### src/rtl/output_sram_arbiter.sv
`default_nettype none
// ============================================================================
// Module   : output_sram_arbiter
// Brief    : Round-robin arbiter granting the output-SRAM write port to one
//            vertex accumulation bank per sos..eos burst.
// Revision : 1.0 - initial release
// ============================================================================
module output_sram_arbiter #(
  parameter int NUM_BANKS = 4,
  parameter int DATA_W    = 16,
  parameter int NODE_ID_W = 8,
  parameter int ROW_BEATS = 4,
  parameter int ADDR_W    = NODE_ID_W + $clog2(ROW_BEATS)
) (
  input  logic                          clk,
  input  logic                          reset,
  input  logic [NUM_BANKS-1:0]          bank_req,
  input  logic [NUM_BANKS-1:0]          bank_gvalid,
  input  logic [NUM_BANKS-1:0]          bank_sos,
  input  logic [NUM_BANKS-1:0]          bank_eos,
  input  logic [NUM_BANKS*DATA_W-1:0]   bank_data,
  input  logic [NUM_BANKS*NODE_ID_W-1:0] bank_node_id,
  output logic [NUM_BANKS-1:0]          bank_grant,
  output logic                          sram_wen,
  output logic [ADDR_W-1:0]             sram_addr,
  output logic [DATA_W-1:0]             sram_wdata,
  output logic                          busy,
  output logic                          overflow_err
);

  localparam int c_bank_w = $clog2(NUM_BANKS);
  localparam int c_row_w  = $clog2(ROW_BEATS);
  localparam int c_cnt_w  = c_row_w + 1;

  localparam logic [1:0] c_st_idle  = 2'd0;
  localparam logic [1:0] c_st_grant = 2'd1;
  localparam logic [1:0] c_st_burst = 2'd2;

  localparam logic [c_bank_w:0]  c_num_banks = (c_bank_w + 1)'(NUM_BANKS);
  localparam logic [c_cnt_w-1:0] c_row_beats = c_cnt_w'(ROW_BEATS);

  logic [1:0]           r_state;
  logic [c_bank_w-1:0]  r_winner;
  logic [c_bank_w-1:0]  r_rr_ptr;
  logic [NODE_ID_W-1:0] r_node_id;
  logic [c_cnt_w-1:0]   r_beat_cnt;

  logic                 w_req_found;
  logic [c_bank_w-1:0]  w_req_pick;
  logic                 w_win_gvalid;
  logic                 w_win_sos;
  logic                 w_win_eos;
  logic [DATA_W-1:0]    w_win_data;
  logic [NODE_ID_W-1:0] w_win_node;

  // (base + off) mod NUM_BANKS; both operands are already below NUM_BANKS
  function automatic logic [c_bank_w-1:0] wrap_add(input logic [c_bank_w-1:0] base,
                                                    input logic [c_bank_w-1:0] off);
    logic [c_bank_w:0] sum;
    sum = {1'b0, base} + {1'b0, off};
    if (sum >= c_num_banks) begin
      sum = sum - c_num_banks;
    end
    return sum[c_bank_w-1:0];
  endfunction

  always_comb begin
    w_req_found = 1'b0;
    w_req_pick  = '0;
    for (int i = 0; i < NUM_BANKS; i++) begin
      if (!w_req_found && bank_req[wrap_add(r_rr_ptr, c_bank_w'(i))]) begin
        w_req_found = 1'b1;
        w_req_pick  = wrap_add(r_rr_ptr, c_bank_w'(i));
      end
    end
  end

  always_comb begin
    w_win_gvalid = bank_gvalid[r_winner];
    w_win_sos    = bank_sos[r_winner];
    w_win_eos    = bank_eos[r_winner];
    w_win_data   = '0;
    w_win_node   = '0;
    for (int i = 0; i < NUM_BANKS; i++) begin
      if (r_winner == c_bank_w'(i)) begin
        w_win_data = bank_data[i*DATA_W +: DATA_W];
        w_win_node = bank_node_id[i*NODE_ID_W +: NODE_ID_W];
      end
    end
  end

  always_comb begin
    bank_grant = '0;
    if (r_state == c_st_grant) begin
      bank_grant[r_winner] = 1'b1;
    end
  end

  assign busy = (r_state != c_st_idle);

  always_ff @(posedge clk or negedge reset) begin
    if (!reset) begin
      r_state      <= c_st_idle;
      r_winner     <= '0;
      r_rr_ptr     <= '0;
      r_node_id    <= '0;
      r_beat_cnt   <= '0;
      sram_wen     <= 1'b0;
      sram_addr    <= '0;
      sram_wdata   <= '0;
      overflow_err <= 1'b0;
    end else begin
      sram_wen <= 1'b0;
      case (r_state)
        c_st_idle: begin
          if (w_req_found) begin
            r_winner <= w_req_pick;
            r_state  <= c_st_grant;
          end
        end
        c_st_grant: begin
          r_rr_ptr <= wrap_add(r_winner, c_bank_w'(1));
          if (w_win_gvalid && w_win_sos) begin
            sram_wen   <= 1'b1;
            sram_addr  <= {w_win_node, {c_row_w{1'b0}}};
            sram_wdata <= w_win_data;
            r_node_id  <= w_win_node;
            r_beat_cnt <= c_cnt_w'(1);
            r_state    <= w_win_eos ? c_st_idle : c_st_burst;
          end else begin
            // Bank did not start its burst in the grant cycle; it must re-request.
            r_state <= c_st_idle;
          end
        end
        c_st_burst: begin
          if (w_win_gvalid) begin
            if (r_beat_cnt == c_row_beats) begin
              overflow_err <= 1'b1;
            end else begin
              sram_wen   <= 1'b1;
              sram_addr  <= {r_node_id, r_beat_cnt[c_row_w-1:0]};
              sram_wdata <= w_win_data;
              r_beat_cnt <= r_beat_cnt + c_cnt_w'(1);
            end
            if (w_win_eos) begin
              r_state <= c_st_idle;
            end
          end
        end
        default: r_state <= c_st_idle;
      endcase
    end
  end

endmodule
`default_nettype wire
### config.mk
export PLATFORM = asap7
export DESIGN_NAME = output_sram_arbiter
export DESIGN_NICKNAME = d
export VERILOG_FILES = /design/src/rtl/output_sram_arbiter.sv
export SDC_FILE = /design/constraint.sdc
export NUM_CORES = 1
export LEC_CHECK = 0
export BUFFER_PORTS_ARGS = -buffer_cell BUFx2_ASAP7_75t_R
export CORE_ASPECT_RATIO = 0.5
export CORE_MARGIN = 0.5
export CORE_UTILIZATION = 55
export CORNER = BC
export DETAILED_ROUTE_END_ITERATION = 8
export PLACE_DENSITY = 0.93
export SLEW_MARGIN = 0
export SYNTH_ARGS = -nofsm -noshare
export SYNTH_HDL_FRONTEND = slang
export SYNTH_SLANG_ARGS = --single-unit
export TNS_END_PERCENT = 30
### constraint.sdc
# times in ps, capacitances in fF
create_clock -name clk -period 640 [get_ports clk]
set_clock_uncertainty 20 [all_clocks]
set_input_delay 64 -clock clk [delete_from_list [all_inputs] [get_ports clk]]
set_output_delay 64 -clock clk [all_outputs]
set_load 2 [all_outputs]
**Word-level counts from Yosys, hierarchy flattened**

Cells that the tools add are included.

- $add $sub $neg: 10
- Eq/ne operators: 11
- $lt $le $gt $ge: 11
- Reduce and logical (&&, ||, !) cells: 17
- Mux-type cells: 60

Operator list:

| kind | number |
|---|---|
| $mux 16 | 7 |
| $mux 8 | 4 |
| $pmux 16 s2 | 1 |
| $mux 10 | 3 |
| $mux 2 | 14 |
| $pmux 10 s2 | 1 |
| $lt 2x3->1 const B | 5 |
| $mux 1 | 15 |
| $bmux 1 s2 | 7 |
| $ge 3x3->1 const B | 4 |
| $sub 2x1->2 const B | 5 |
| $mux 3 | 3 |
| $ne 2x2->1 const B | 4 |
| $add 2x1->3 const B | 2 |
| $add 2x2->3 const B | 2 |
| $eq 2x2->1 const B | 3 |
| $pmux 2 s3 | 1 |
| $pmux 3 s2 | 1 |
| $reduce_and 3->1 | 2 |
| $logic_and 1x1->1 | 5 |
| $eq 2x1->1 const B | 2 |
| $logic_not 2->1 | 2 |
| $mux 4 | 1 |
| $reduce_and 2->1 | 2 |
| 10 further kinds | 13 |

- Output and inout port bits: 33
- Bits of input ports: 114
- Register bits after elaboration: 45
- Word-level logic and storage cells: 118

**Longest topological paths before layout**

Gate-level depths: netlist of the first run.

- Depth after elaboration: 16
- Depth in mapped cells: 7
- Gate-level depth less buffers: 5

**Worst setup path before layout of the first run**

OpenSTA, ideal clock, no wires.

- Path kind: reg2reg
- Start: register r_state[0]
- End: register sram_wdata[13]
- Arrival time: 183.6 ps
- Required time: 604.9 ps
- Path buffers: 2
- Slack: 421.3 ps
- Cell stages (with the launch flop): 8
- Period minus slack after synthesis: 218.7 ps
- Setup time: 15.1 ps
- Cell sequence: DFFASRHQNx1 -> INVx2 -> BUFx3 -> AND3x1 -> AO221x2 -> BUFx6f -> OA211x2 -> AOI21x1

- Cells in the longest elaborated chain, start to end: 3
- Elaborated cells on any way between the ends: 8
- Those cells by class: eq/ne: 5; mux: 1; reduce/logical: 2

RTL lines:

| item | RTL line | text |
|---|---|---|
| start, declared | 42 | `logic [1:0] r_state;` |
| start signal, assigned | 103 | `r_state <= c_st_idle;` |
| start signal, assigned | 118 | `r_state <= c_st_grant;` |
| start signal, assigned | 129 | `r_state <= w_win_eos ? c_st_idle : c_st_burst;` |
| $eq 2x2->1 or $eq 2x1->1 (tied branches) | 114 | `case (r_state)` |
| $ne 2x2->1 (no line) (tied with other cells) | - |  |
| $reduce_and 4->1 (no line) | - |  |
| end signal, assigned | 126 | `sram_wdata <= w_win_data;` |
| end signal, assigned | 142 | `sram_wdata <= w_win_data;` |
| end, declared | 26 | `output logic [DATA_W-1:0] sram_wdata,` |

Several ways; a longest one is shown, not always the timed one.
A chain may end at the register's enable or synchronous reset.

**Final worst setup path of the first run**

- Start: register r_winner[0]
- End: register r_beat_cnt[1]

- Cells in the longest elaborated chain, start to end: 5
- Elaborated cells on any way between the ends: 8
- Those cells by class: eq/ne: 2; mux: 4; reduce/logical: 2

RTL lines:

| item | RTL line | text |
|---|---|---|
| start, declared | 43 | `logic [c_bank_w-1:0] r_winner;` |
| start signal, assigned | 117 | `r_winner <= w_req_pick;` |
| $bmux 1 s2, on equally long branches | 79, 80 |  |
| $mux 1, on equally long branches | 79, 80 |  |
| $logic_and 1x1->1 | 123 | `if (w_win_gvalid && w_win_sos) begin` |
| $ne 2x1->1 (no line) | - |  |
| $reduce_and 4->1 (no line) * | - |  |
| end signal, assigned | 128 | `r_beat_cnt <= c_cnt_w'(1);` |
| end signal, assigned | 143 | `r_beat_cnt <= r_beat_cnt + c_cnt_w'(1);` |
| end, declared | 46 | `logic [c_cnt_w-1:0] r_beat_cnt;` |

Mark *: on every way between the ends. The rest lies on a longest branch, timed or not. The select of a mux whose other input is x is not followed.

==> results of run 1 <==
## cell usage after synthesis (all sizes together)
master      n  area share [%]
INV        83             7.3
OA211      59              14
DFFASRHQN  45              34
NAND2      45             8.0
BUF        33             5.5
AOI21      27             6.3
OAI21      19             4.4
OR3        18             3.1
AO21       16             2.8
AND2       12             2.2
AO221      12             3.5
AND4       11             2.2
OR2         9             1.6
AND3        6             1.0
AO32        4            0.93
AOI211      2            0.70
NOR2        2            0.47
OA21        2            0.41
AO22        1            0.26
AOI22       1            0.29
OA33        1            0.29
OR4         1            0.20
TIEHI       1           0.087
XOR2        1            0.32
## flip-flops by register name, indices dropped and copies added (netlist names)
signal,flops
sram_addr,10
sram_wen,1
overflow_err,1
sram_wdata,16
r_winner,2
r_rr_ptr,2
r_state,2
r_node_id,8
r_beat_cnt,3
## layout make-up
type                    count  area (sq um)  area share, %
repair buffers            149          10.9           17.4
tie cells                  45          1.97           3.15
clock buffers               8          1.09           1.75
multi-input cells         249          26.5           42.3
well taps                  48          1.40           2.24
inverters                  83          3.67           5.87
flip-flops and latches     45          17.1           27.3
## worst reg2reg max path, stage delays in order (launching register included)
cell and delay [ps]:
DFFASRHQNx1_ASAP7_75t_R 44, BUFx3_ASAP7_75t_R 59, INVx3_ASAP7_75t_R 52, AOI211x1_ASAP7_75t_R 26
NOR2x1_ASAP7_75t_R 67, NAND2x2_ASAP7_75t_R 92, AO221x1_ASAP7_75t_R 51
## power by group through the flow
stage          Sequential, mW  Combinational [mW]  Clock [mW]
2_1_floorplan           0.215               0.445           0
3_3_place_gp            0.224               0.489           0
3_5_place_dp            0.225               0.496           0
4_1_cts                 0.222               0.497      0.0777
5_1_grt                 0.225               0.520      0.0810
6_report                0.223               0.499      0.0776
## metal layers
metal	vias to the layer above	global-route usage [%]
M1	1694	-
M2	2296	26.1
M3	373	26.6
M4	107	3.79
M5	0	4.36
M6	0	0
M7	-	0
## through the flow
step | setup WS, ps | instances | utilization, %
5_1_grt | 206 | 627 | 72.1
3_3_place_gp | 243 | 619 | 70.8
6_report | 216 | 627 | 72.1
3_5_place_dp | 235 | 619 | 70.8
2_1_floorplan | 421 | 455 | -
4_1_cts | 233 | 627 | 72.1
## path summary, 6_finish.rpt
path                          startpoint              to  slack (ps)  cells after the start
max                          r_winner[0]   r_beat_cnt[1]         216                      6
min                        sram_wdata[9]   sram_wdata[9]          20                      1
max in group asynchronous          reset  sram_wdata[15]         542                      1
max reg2reg                  r_winner[0]   r_beat_cnt[1]         216                      6
min in group asynchronous          reset     r_rr_ptr[1]          21                      1
min reg2reg                sram_wdata[9]   sram_wdata[9]          20                      1
## cell families after synthesis
kind of cell              Yosys count  synth area share [%]
DFF                                45                  34.1
buffers and inverters             116                  12.9
AOI/OAI and AO/OA                 144                  33.7
xor gates and xnor gates            1                 0.321
and+or+nand+nor                   104                  18.9
other                               1                0.0875
## placed cells by master (no fill, tap or decap), drive strengths merged, types with 16 or more instances in the layout
master / Yosys / final
AO21: 16 / 16
AOI21: 27 / 27
BUF: 33 / 157
DFFASRHQN: 45 / 45
INV: 83 / 83
NAND2: 45 / 45
OA211: 59 / 59
OAI21: 19 / 19
OR3: 18 / 18
TIEHI: 1 / 45
==> key figures, run 1 <==
Run status
  – Result of the run: complete, no violations

Critical path
  – Endpoint type of the worst setup path: register
  – Buffers plus inverters on the worst setup path: 2
  – Startpoint-to-endpoint class of the critical path: register to register
  – Cells traversed along the worst timing path: BUFx3 -> INVx3 -> AOI211x1 -> NOR2x1 -> NAND2x2 -> AO221x1
  – Critical Path Start Type: register
  – Crit path arrival time: ~430 ps
  – CP Data Required Time: between 600 and 700 ps
  – Crit-path slowest cell: NAND2x2_ASAP7_75t_R
  – Family with the most delay on the worst path: simple AND/OR/NAND/NOR gates
  – Worst Path Max Fanout: 64
  – Critical path's largest stage delay: slightly below 90 ps

Floorplan
  – Effective utilization at floorplan: 57.6%
  – DIE HEIGHT: approximately 7.7 um
  – Top-level port count: roughly 150
  – Number of rows created at floorplan: 24
  – Width of the die: about 14 um
  – Area of the die: roughly 110 sq um
  – Core area: a little under 90 sq um

Timing
  – Final min period: ~420 ps
  – Slew of the pin with the lowest slew margin: 156 ps
  – Achievable Freq: about 2400 MHz
  – Max-slew violations: 0
  – Unrepaired setup endpoints after global routing: no
  – Setup violators final: 0
  – Hold slack final: around 20 ps
  – Final Hold Vio Count: 0
  – Part of the cycle the worst path needs: between 60% and 70%
  – TNS Setup: 0 ps
  – Remaining max-slew budget at the tightest pin: about half

Synthesis
  – Synthesis-stage register bit count: 45
  – Synthesized area per cell: between 0.1 and 0.15 sq um
  – Synth Cell Area: approximately 50 sq um
  – Number of distinct library cells after synthesis: 32
  – Synthesis warning total: 1
  – Post-synthesis sequential area ratio: 34.1%
  – Number of instances in the synthesized netlist: 411

Pwr
  – Combinational share of power: 62.4%
  – Clock share of power: around 9.7%
  – Net switching power figure: about 0.35 mW
  – Sum of internal, switching and leakage power: approximately 0.80 mW
  – Cell internal pwr: 0.452 mW
  – VDD IR max: around 3.7 mV
  – Leak: 32.9 nW
  – Part of the power in registers: between 20% and 30%
  – Switching fraction of total power: 43.4%
  – Total power density per cell area: 12,800 nW/um^2

Global routing
  – Number of global-route vias before repair: 4,274
  – First-pass GRT wire length: about 1800 um
  – Total GRT Usage: roughly an eighth
  – Pin count of the biggest net entering global routing: between 60 and 70
  – Total global routing overflow: 0

Hold path
  – HP Class: register to register

Clock tree
  – Clock tree from TritonCTS: built
  – CTS Sinks: between 40 and 50
  – Later-pin clock latency in the skew report: 43 ps
  – Number of resized instances in the post-cts repair step: 0
  – Number of hold-repair buffers added at the cts stage: 0
  – Number of CTS-inserted buffers: 5
  – Postcts setup bufs: 0
  – Master cell of the clock root buffer: BUFx4_ASAP7_75t_R
  – Clock Pin Slew Worst Setup and Hold Paths: between 15 and 20 ps
  – Number of H-tree branching levels: 2
  – Max Buffers Root-to-Sink: 2

Final layout
  – Post-route design area: around 63 sq um
  – Total Nets Final: between 600 and 700
  – Synthesis-to-finish area growth: 25.1%
  – Fill count: about 470
  – Share of cells above drive strength 1: between 40% and 50%
  – Number of diodes added for antenna fixing: 0

Drt
  – Top layer used by detailed routing: M5
  – DRC Markers: 0
  – Average routed wire per standard cell: 1.79 um
  – Per-cell via count in the routed design: about 7.1
  – Detailed Route Iter0 Violations: around 160
  – Vias after detailed routing: between 4k and 5k
  – Antenna-violating nets left: 0
  – Detailed Route WL: approximately 1100 um
  – Length of routed M3 wiring: 568 um
  – Iteration count of the initial detailed-routing pass: 4
  – Post-route M2 wirelength: 346 um
  – M4 routed WL: 142 um

Placement
  – PortBufs: 146
  – Half-perimeter wire length after detailed placement: roughly 840 um
  – Final GP Congestion: approximately 0.55
  – Placed cell area: ~60 sq um

Run
  – Maximum capacitance violations: 0
(Power assumes the default switching activity.)
==> run 2: changes to the inputs <==
--- a/config.mk
+++ b/config.mk
@@ -8,10 +8,10 @@
 export BUFFER_PORTS_ARGS = -buffer_cell BUFx2_ASAP7_75t_R
 export CORE_ASPECT_RATIO = 0.5
 export CORE_MARGIN = 0.5
-export CORE_UTILIZATION = 55
+export CORE_UTILIZATION = 46
 export CORNER = BC
 export DETAILED_ROUTE_END_ITERATION = 8
-export PLACE_DENSITY = 0.93
+export PLACE_DENSITY = 0.83
 export SLEW_MARGIN = 0
 export SYNTH_ARGS = -nofsm -noshare
 export SYNTH_HDL_FRONTEND = slang
==> constraint.sdc (replaced) <==
# times in ps, capacitances in fF
create_clock -name clk -period 358 [get_ports clk]
set_clock_uncertainty 20 [all_clocks]
set_input_delay 35.8 -clock clk [delete_from_list [all_inputs] [get_ports clk]]
set_output_delay 35.8 -clock clk [all_outputs]
set_load 2 [all_outputs]
==> run 2 against run 1 <==
  * Critical path depth is the same
  * Count of clock-buffer cells in the layout shrank 3
  * Largest power group unchanged
  * Sequential cell count is the same
  * Clock power grew 38%
  * Die area grew 18%
  * Worst setup slack lost 150 ps
  * Register-to-register slack lost 150 ps
  * Critical endpoint is now sram_addr[1]
  * Worst hold slack lost 17 ps
==> key figures, run 2 (same netlist as run 1, synthesis figures left out) <==
Final layout
  – Register ranked first by flip-flop count: sram_wdata (unchanged)
  – Most common cell after layout, fill and taps aside: BUFx2_ASAP7_75t_R (unchanged)
  – Total Nets Final: 704 (was 692)
  – Fill count: 614 (was 465)
  – Synthesis-to-finish area growth: 26.8% (was 25.1%)
  – Largest registers ranked by flip-flop count: sram_wdata x16, sram_addr x10, r_node_id x8 (unchanged)
  – Leading cell types in the layout, fill and taps excluded: 155 x BUFx2_ASAP7_75t_R, 81 x INVx1_ASAP7_75t_R, 59 x OA211x2_ASAP7_75t_R, 45 x DFFASRHQNx1_ASAP7_75t_R, 45 x TIEHIx1_ASAP7_75t_R (was 146 x BUFx2_ASAP7_75t_R, 81 x INVx1_ASAP7_75t_R, 59 x OA211x2_ASAP7_75t_R, 45 x DFFASRHQNx1_ASAP7_75t_R, 45 x TIEHIx1_ASAP7_75t_R)
  – Number of flip-flops under the largest register name: 16 (unchanged)
  – Number of cells in the finished layout apart from fillers: 645 (was 627)
  – Share of cells above drive strength 1: 43.7% (was 42.5%)
  – Number of diodes added for antenna fixing: 0 (unchanged)

Critical path
  – Start of the worst register-to-register path: r_state[1] (was r_winner[0])
  – Worst setup path startpoint: r_state[1] (was r_winner[0])
  – Critical path's largest stage delay: 51 ps (was 87 ps)
  – Reg2Reg Depth: 6 (unchanged)
  – Reg-to-reg setup timing slack: 69 ps (was 216 ps)
  – Startpoint-to-endpoint class of the critical path: register to register (unchanged)
  – Crit path arrival time: 300 ps (was 434 ps)
  – Worst Path Max Fanout: 30 (was 64)
  – Critical Path Start Type: register (unchanged)
  – Cells traversed along the worst timing path: BUFx3 -> INVx1 -> OA211x2 -> AO221x2 -> NAND2x2 -> AO32x1 (was BUFx3 -> INVx3 -> AOI211x1 -> NOR2x1 -> NAND2x2 -> AO221x1)
  – Crit-path slowest cell: NAND2x2_ASAP7_75t_R (unchanged)
  – Endpoint type of the worst setup path: register (unchanged)
  – CP Data Required Time: 369 ps (was 650 ps)

Drt
  – Detailed Route Iter0 Violations: 82 (was 158)
  – Vias after detailed routing: 4,485 (was 4,470)
  – Iteration count of the initial detailed-routing pass: 4 (unchanged)
  – Average routed wire per standard cell: 1.79 um (about the same)
  – Antenna-violating nets left: 0 (unchanged)
  – DRC Markers: 0 (unchanged)
  – Per-cell via count in the routed design: 6.95 (was 7.13)
  – Detailed Route WL: 1150 um (was 1120 um)

Floorplan
  – Number of rows created at floorplan: 27 (was 24)
  – DIE HEIGHT: 8.37 um (was 7.74 um)
  – Core area: 107 sq um (was 86.8 sq um)
  – Width of the die: 15.7 um (was 14.5 um)
  – Effective utilization at floorplan: 46.7% (was 57.6%)
  – Area of the die: 132 sq um (was 112 sq um)
  – Top-level port count: 147 (unchanged)

Placement
  – Post-Place Cells: 628 (was 619)
  – Final GP Congestion: 0.539 (was 0.549)
  – PortBufs: 146 (unchanged)
  – Half-perimeter wire length after detailed placement: 869 um (was 844 um)

Global routing
  – Total GRT Usage: 10.9% (was 12.5%)
  – First-pass GRT wire length: 1840 um (was 1790 um)
  – Number of global-route vias before repair: 4,214 (was 4,274)
  – Pin count of the biggest net entering global routing: 96 (was 65)
  – Total global routing overflow: 0 (unchanged)

Timing
  – Remaining max-slew budget at the tightest pin: 45.5% (was 51.3%)
  – Achievable Freq: 3460 MHz (was 2360 MHz)
  – Slew of the pin with the lowest slew margin: 174 ps (was 156 ps)
  – Unrepaired setup endpoints after global routing: no (unchanged)
  – TNS Setup: 0 ps (unchanged)
  – Setup violators final: 0 (unchanged)
  – Part of the cycle the worst path needs: 80.8% (was 66.2%)
  – Final min period: 289 ps (was 424 ps)
  – Max-slew violations: 0 (unchanged)
  – Hold slack final: 3.07 ps (was 19.9 ps)
  – Final Hold Vio Count: 0 (unchanged)

Run status
  – Result of the run: complete, no violations (unchanged)

Hold path
  – HP Class: input pin to asynchronous set/reset pin (was register to register)

Clock tree
  – Later-pin clock latency in the skew report: 44 ps (was 43 ps)
  – Master cell of the clock root buffer: BUFx4_ASAP7_75t_R (unchanged)
  – Number of H-tree branching levels: 2 (unchanged)
  – CTS Sinks: 45 (unchanged)
  – Number of CTS-inserted buffers: 5 (unchanged)
  – Max Buffers Root-to-Sink: 2 (unchanged)
  – Clock tree from TritonCTS: built (unchanged)
  – Postcts setup bufs: 0 (unchanged)
  – Clock Pin Slew Worst Setup and Hold Paths: 20 ps (was 19 ps)

Run
  – Maximum capacitance violations: 0 (unchanged)

Pwr
  – Total power density per cell area: 22,300 nW/um^2 (was 12,800 nW/um^2)
  – Leak: 33.3 nW (was 32.9 nW)
  – VDD IR max: 7.68 mV (was 3.71 mV)
  – Sum of internal, switching and leakage power: 1.41 mW (was 0.800 mW)
[run 2: changes by cell type in the layout (fill, tap and decap cells not counted), sizes merged]
cell / delta
INV: +3
BUF: +9
[run 2: power by group]
part / internal, mW / leakage, nW / switching, mW
Sequential: 0.318 / 5.35 / 0.0843
Clock: 0.0390 / 0.576 / 0.0678
Combinational: 0.422 / 27.4 / 0.480
[run 2: area by class of cell]
cell class / count / area [sq um] / share of cell area, %
Multi-Input combinational cell: 249 / 26.5 / 41.7
Sequential cell: 45 / 17.1 / 26.9
Timing Repair Buffer: 161 / 11.9 / 18.7
Inverter: 83 / 3.67 / 5.80
Tie cell: 45 / 1.97 / 3.10
Tap cell: 54 / 1.57 / 2.48
Clock buffer: 5 / 0.510 / 0.805
Clock inverter: 3 / 0.262 / 0.414
[run 2: stage by stage]
step	setup slack [ps]	util (%)	instance area (sq um)
after CTS	72.1	59.1	63.3
final	68.7	59.2	63.4
after global routing	63.0	59.2	63.4
after global placement	80.5	57.9	62.0
after floorplan	139	-	51.9
after detailed placement	74.0	57.9	62.0
[run 2: worst max-delay path, delay by kind of cell, from the launching register on]
family,cells,cell delay [ps]
AND/OR/NAND/NOR,1,51
flip-flops,1,42
buffers and inverters,2,50
AO/OA/AOI/OAI,3,107
[run 2: path summary, 6_finish.rpt]
path	to
setup / recovery	sram_addr[1]
setup reg to reg	sram_addr[1]
min in group clk	r_winner[1]
max in group asynchronous	r_node_id[3]
hold / removal	sram_wdata[15]
hold reg to reg	sram_wdata[3]
[run 2: repair_timing]
action	CTS	global route
endpoints found under the hold margin	8	3
gates resized for setup	0	0
hold buffers	8	1
[run 2: layer usage]
metal / routed length [um] / share of wire (%) / global-route usage, % / vias up
M5: 67 / 5.8 / 4.01 / 0
M6: 0 / 0 / 0 / 0
M7: 0 / 0 / 0 / -
M1: - / - / - / 1718
M4: 122 / 11 / 2.83 / 108
M3: 566 / 49 / 22.5 / 341
M2: 395 / 34 / 23.6 / 2318
==> run 3: changes to the inputs <==
--- a/config.mk
+++ b/config.mk
@@ -8,10 +8,10 @@
 export BUFFER_PORTS_ARGS = -buffer_cell BUFx2_ASAP7_75t_R
 export CORE_ASPECT_RATIO = 0.5
 export CORE_MARGIN = 0.5
-export CORE_UTILIZATION = 46
+export CORE_UTILIZATION = 51
 export CORNER = BC
 export DETAILED_ROUTE_END_ITERATION = 8
-export PLACE_DENSITY = 0.83
+export PLACE_DENSITY = 0.87
 export SLEW_MARGIN = 0
 export SYNTH_ARGS = -nofsm -noshare
 export SYNTH_HDL_FRONTEND = slang
==> constraint.sdc (replaced) <==
# times in ps, capacitances in fF
create_clock -name clk -period 267 [get_ports clk]
set_clock_uncertainty 20 [all_clocks]
set_input_delay 26.7 -clock clk [delete_from_list [all_inputs] [get_ports clk]]
set_output_delay 26.7 -clock clk [all_outputs]
set_load 2 [all_outputs]
==> run 3 against run 2 <==
  * The run now ends with hold timing unresolved
  * Die area is 8.9% lower
  * First-iteration DRC count grew 85%
  * Global-route usage grew 0.80 points
  * Power rose by 40%
  * Combinational power rose by 41%
  * Critical path depth did not move
  * Critical endpoint is now sram_wdata[2]
  * Highest routed layer unchanged
==> key figures, run 3 (same netlist as run 1, synthesis figures left out) <==
Run status
  – Result of the run: finished, violations left (was complete, no violations)
  – Violated checks: hold timing

Timing
  – Remaining max-slew budget at the tightest pin: 47.6% (was 45.5%)
  – Achievable Freq: 4010 MHz (was 3460 MHz)
  – Max-slew violations: 0 (unchanged)
  – Final Hold Vio Count: 9 (was 0)
  – Unrepaired setup endpoints after global routing: no (unchanged)
  – Final min period: 249 ps (was 289 ps)
  – Part of the cycle the worst path needs: 93.4% (was 80.8%)
  – Setup violators final: 0 (unchanged)
  – Hold slack final: -9.04 ps (was 3.07 ps)
  – Slew of the pin with the lowest slew margin: 168 ps (was 174 ps)
  – TNS Setup: 0 ps (unchanged)

Hold path
  – HP Class: input pin to asynchronous set/reset pin (unchanged)

Pwr
  – VDD IR max: 9.09 mV (was 7.68 mV)
  – Total power density per cell area: 30,400 nW/um^2 (was 22,300 nW/um^2)
  – Sum of internal, switching and leakage power: 1.98 mW (was 1.41 mW)
  – Leak: 35.0 nW (was 33.3 nW)

Placement
  – Final GP Congestion: 0.538 (was 0.539)
  – PortBufs: 146 (unchanged)
  – Post-Place Cells: 634 (was 628)
  – Half-perimeter wire length after detailed placement: 873 um (was 869 um)

Floorplan
  – Number of rows created at floorplan: 25 (was 27)
  – Core area: 94.0 sq um (was 107 sq um)
  – Top-level port count: 147 (unchanged)
  – Width of the die: 15.0 um (was 15.7 um)
  – DIE HEIGHT: 8.00 um (was 8.37 um)
  – Area of the die: 120 sq um (was 132 sq um)
  – Effective utilization at floorplan: 53.2% (was 46.7%)

Critical path
  – Startpoint-to-endpoint class of the critical path: register to register (unchanged)
  – Crit path arrival time: 259 ps (was 300 ps)
  – Reg-to-reg setup timing slack: 18 ps (was 69 ps)
  – Critical Path Start Type: register (unchanged)
  – CP Data Required Time: 277 ps (was 369 ps)
  – Worst Path Max Fanout: 15 (was 30)
  – Endpoint type of the worst setup path: register (unchanged)

Clock tree
  – Clock tree from TritonCTS: built (unchanged)
  – Clock Pin Slew Worst Setup and Hold Paths: 20 ps (about the same)
  – CTS Sinks: 45 (unchanged)
  – Number of H-tree branching levels: 2 (unchanged)
  – Later-pin clock latency in the skew report: 43 ps (was 44 ps)
  – Master cell of the clock root buffer: BUFx4_ASAP7_75t_R (unchanged)
  – Number of CTS-inserted buffers: 5 (unchanged)
  – Max Buffers Root-to-Sink: 2 (unchanged)

Drt
  – DRC Markers: 0 (unchanged)
  – Average routed wire per standard cell: 1.71 um (was 1.79 um)
  – Vias after detailed routing: 4,429 (was 4,485)
  – Iteration count of the initial detailed-routing pass: 4 (unchanged)
  – Detailed Route Iter0 Violations: 152 (was 82)
  – Antenna-violating nets left: 0 (unchanged)
  – Per-cell via count in the routed design: 6.73 (was 6.95)
  – Detailed Route WL: 1120 um (was 1150 um)

Final layout
  – Number of diodes added for antenna fixing: 0 (unchanged)
  – Total Nets Final: 721 (was 704)
  – Number of cells in the finished layout apart from fillers: 658 (was 645)
  – Number of flip-flops under the largest register name: 16 (unchanged)
  – Largest registers ranked by flip-flop count: sram_wdata x16, sram_addr x10, r_node_id x8 (unchanged)
  – Register ranked first by flip-flop count: sram_wdata (unchanged)
  – Synthesis-to-finish area growth: 30.1% (was 26.8%)
  – Share of cells above drive strength 1: 45.2% (was 43.7%)
  – Fill count: 534 (was 614)
  – Most common cell after layout, fill and taps aside: BUFx2_ASAP7_75t_R (unchanged)
  – Leading cell types in the layout, fill and taps excluded: 162 x BUFx2_ASAP7_75t_R, 81 x INVx1_ASAP7_75t_R, 59 x OA211x2_ASAP7_75t_R, 45 x DFFASRHQNx1_ASAP7_75t_R, 45 x TIEHIx1_ASAP7_75t_R (was 155 x BUFx2_ASAP7_75t_R, 81 x INVx1_ASAP7_75t_R, 59 x OA211x2_ASAP7_75t_R, 45 x DFFASRHQNx1_ASAP7_75t_R, 45 x TIEHIx1_ASAP7_75t_R)

Run
  – Maximum capacitance violations: 0 (unchanged)

Global routing
  – First-pass GRT wire length: 1860 um (was 1840 um)
  – Pin count of the biggest net entering global routing: 65 (was 96)
  – Total global routing overflow: 0 (unchanged)
  – Number of global-route vias before repair: 4,270 (was 4,214)
  – Total GRT Usage: 11.7% (was 10.9%)
run 3: cell count changes in the layout (fill, tap and decap cells not counted):
| cell | delta |
|---|---|
| INVx4_ASAP7_75t_R | -2 |
| BUFx6f_ASAP7_75t_R | +2 |
| BUFx3_ASAP7_75t_R | +8 |
| BUFx2_ASAP7_75t_R | +7 |
| BUFx12_ASAP7_75t_R | +2 |
run 3: what timing repair did:
item,CTS,global route
hold endpoints to repair,56,0
resized for setup,0,0
hold buffers,16,0
setup buffers,0,0
run 3: metal layers:
metal | routed length, um | track usage [%] | vias up
M1 | - | - | 1752
M2 | 383 | 25.9 | 2254
M3 | 562 | 24.1 | 327
M4 | 121 | 3.13 | 96
M5 | 56 | 3.55 | 0
M6 | 0 | 0 | 0
M7 | 0 | 0 | -
run 3: worst max-delay path: stages (launching register included):
cell and delay [ps]:
DFFASRHQNx1_ASAP7_75t_R 52, INVx2_ASAP7_75t_R 22, AND3x1_ASAP7_75t_R 28, AO221x2_ASAP7_75t_R 43, NAND2x2_ASAP7_75t_R 28, BUFx3_ASAP7_75t_R 28, AOI21x1_ASAP7_75t_R 10
run 3: layout make-up:
class                           instances  area, sq um  share of cell area, %
Tie cell                               45         1.97                   3.02
Timing Repair Buffer                  178         13.4                   20.6
Multi-Input combinational cell        249         26.5                   40.7
Clock buffer                            7        0.977                   1.50
Sequential cell                        45         17.1                   26.2
Inverter                               83         3.67                   5.65
Clock inverter                          1       0.0875                  0.134
Tap cell                               50         1.46                   2.24
run 3: report_power, final:
group	internal, mW	leakage [nW]	switching (mW)	total [mW]
Sequential	0.427	5.35	0.0938	0.520
Clock	0.0978	0.902	0.0868	0.185
Combinational	0.601	28.7	0.671	1.27
run 3: path summary, 6_finish.rpt:
check / depth (start not counted) / to / startpoint
worst max-delay path: 6 / sram_wdata[2] / r_state[0]
worst min-delay path: 2 / r_rr_ptr[1] / reset
worst max register to register: 6 / sram_wdata[2] / r_state[0]
worst min register to register: 1 / sram_wdata[13] / sram_wdata[13]
max in group asynchronous: 2 / sram_wdata[2] / reset
min in group clk: 5 / r_node_id[1] / bank_node_id[9]
run 3: stage by stage:
step / area (sq um) / setup WS [ps] / util, %
final: 65.1 / 17.6 / 69.2
after global routing: 65.1 / 12.1 / 69.2
after CTS: 65.1 / 19.6 / 69.2
after detailed placement: 62.8 / 22.9 / 66.8
after global placement: 62.8 / 24.8 / 66.8
after floorplan: 51.9 / 48.3 / -
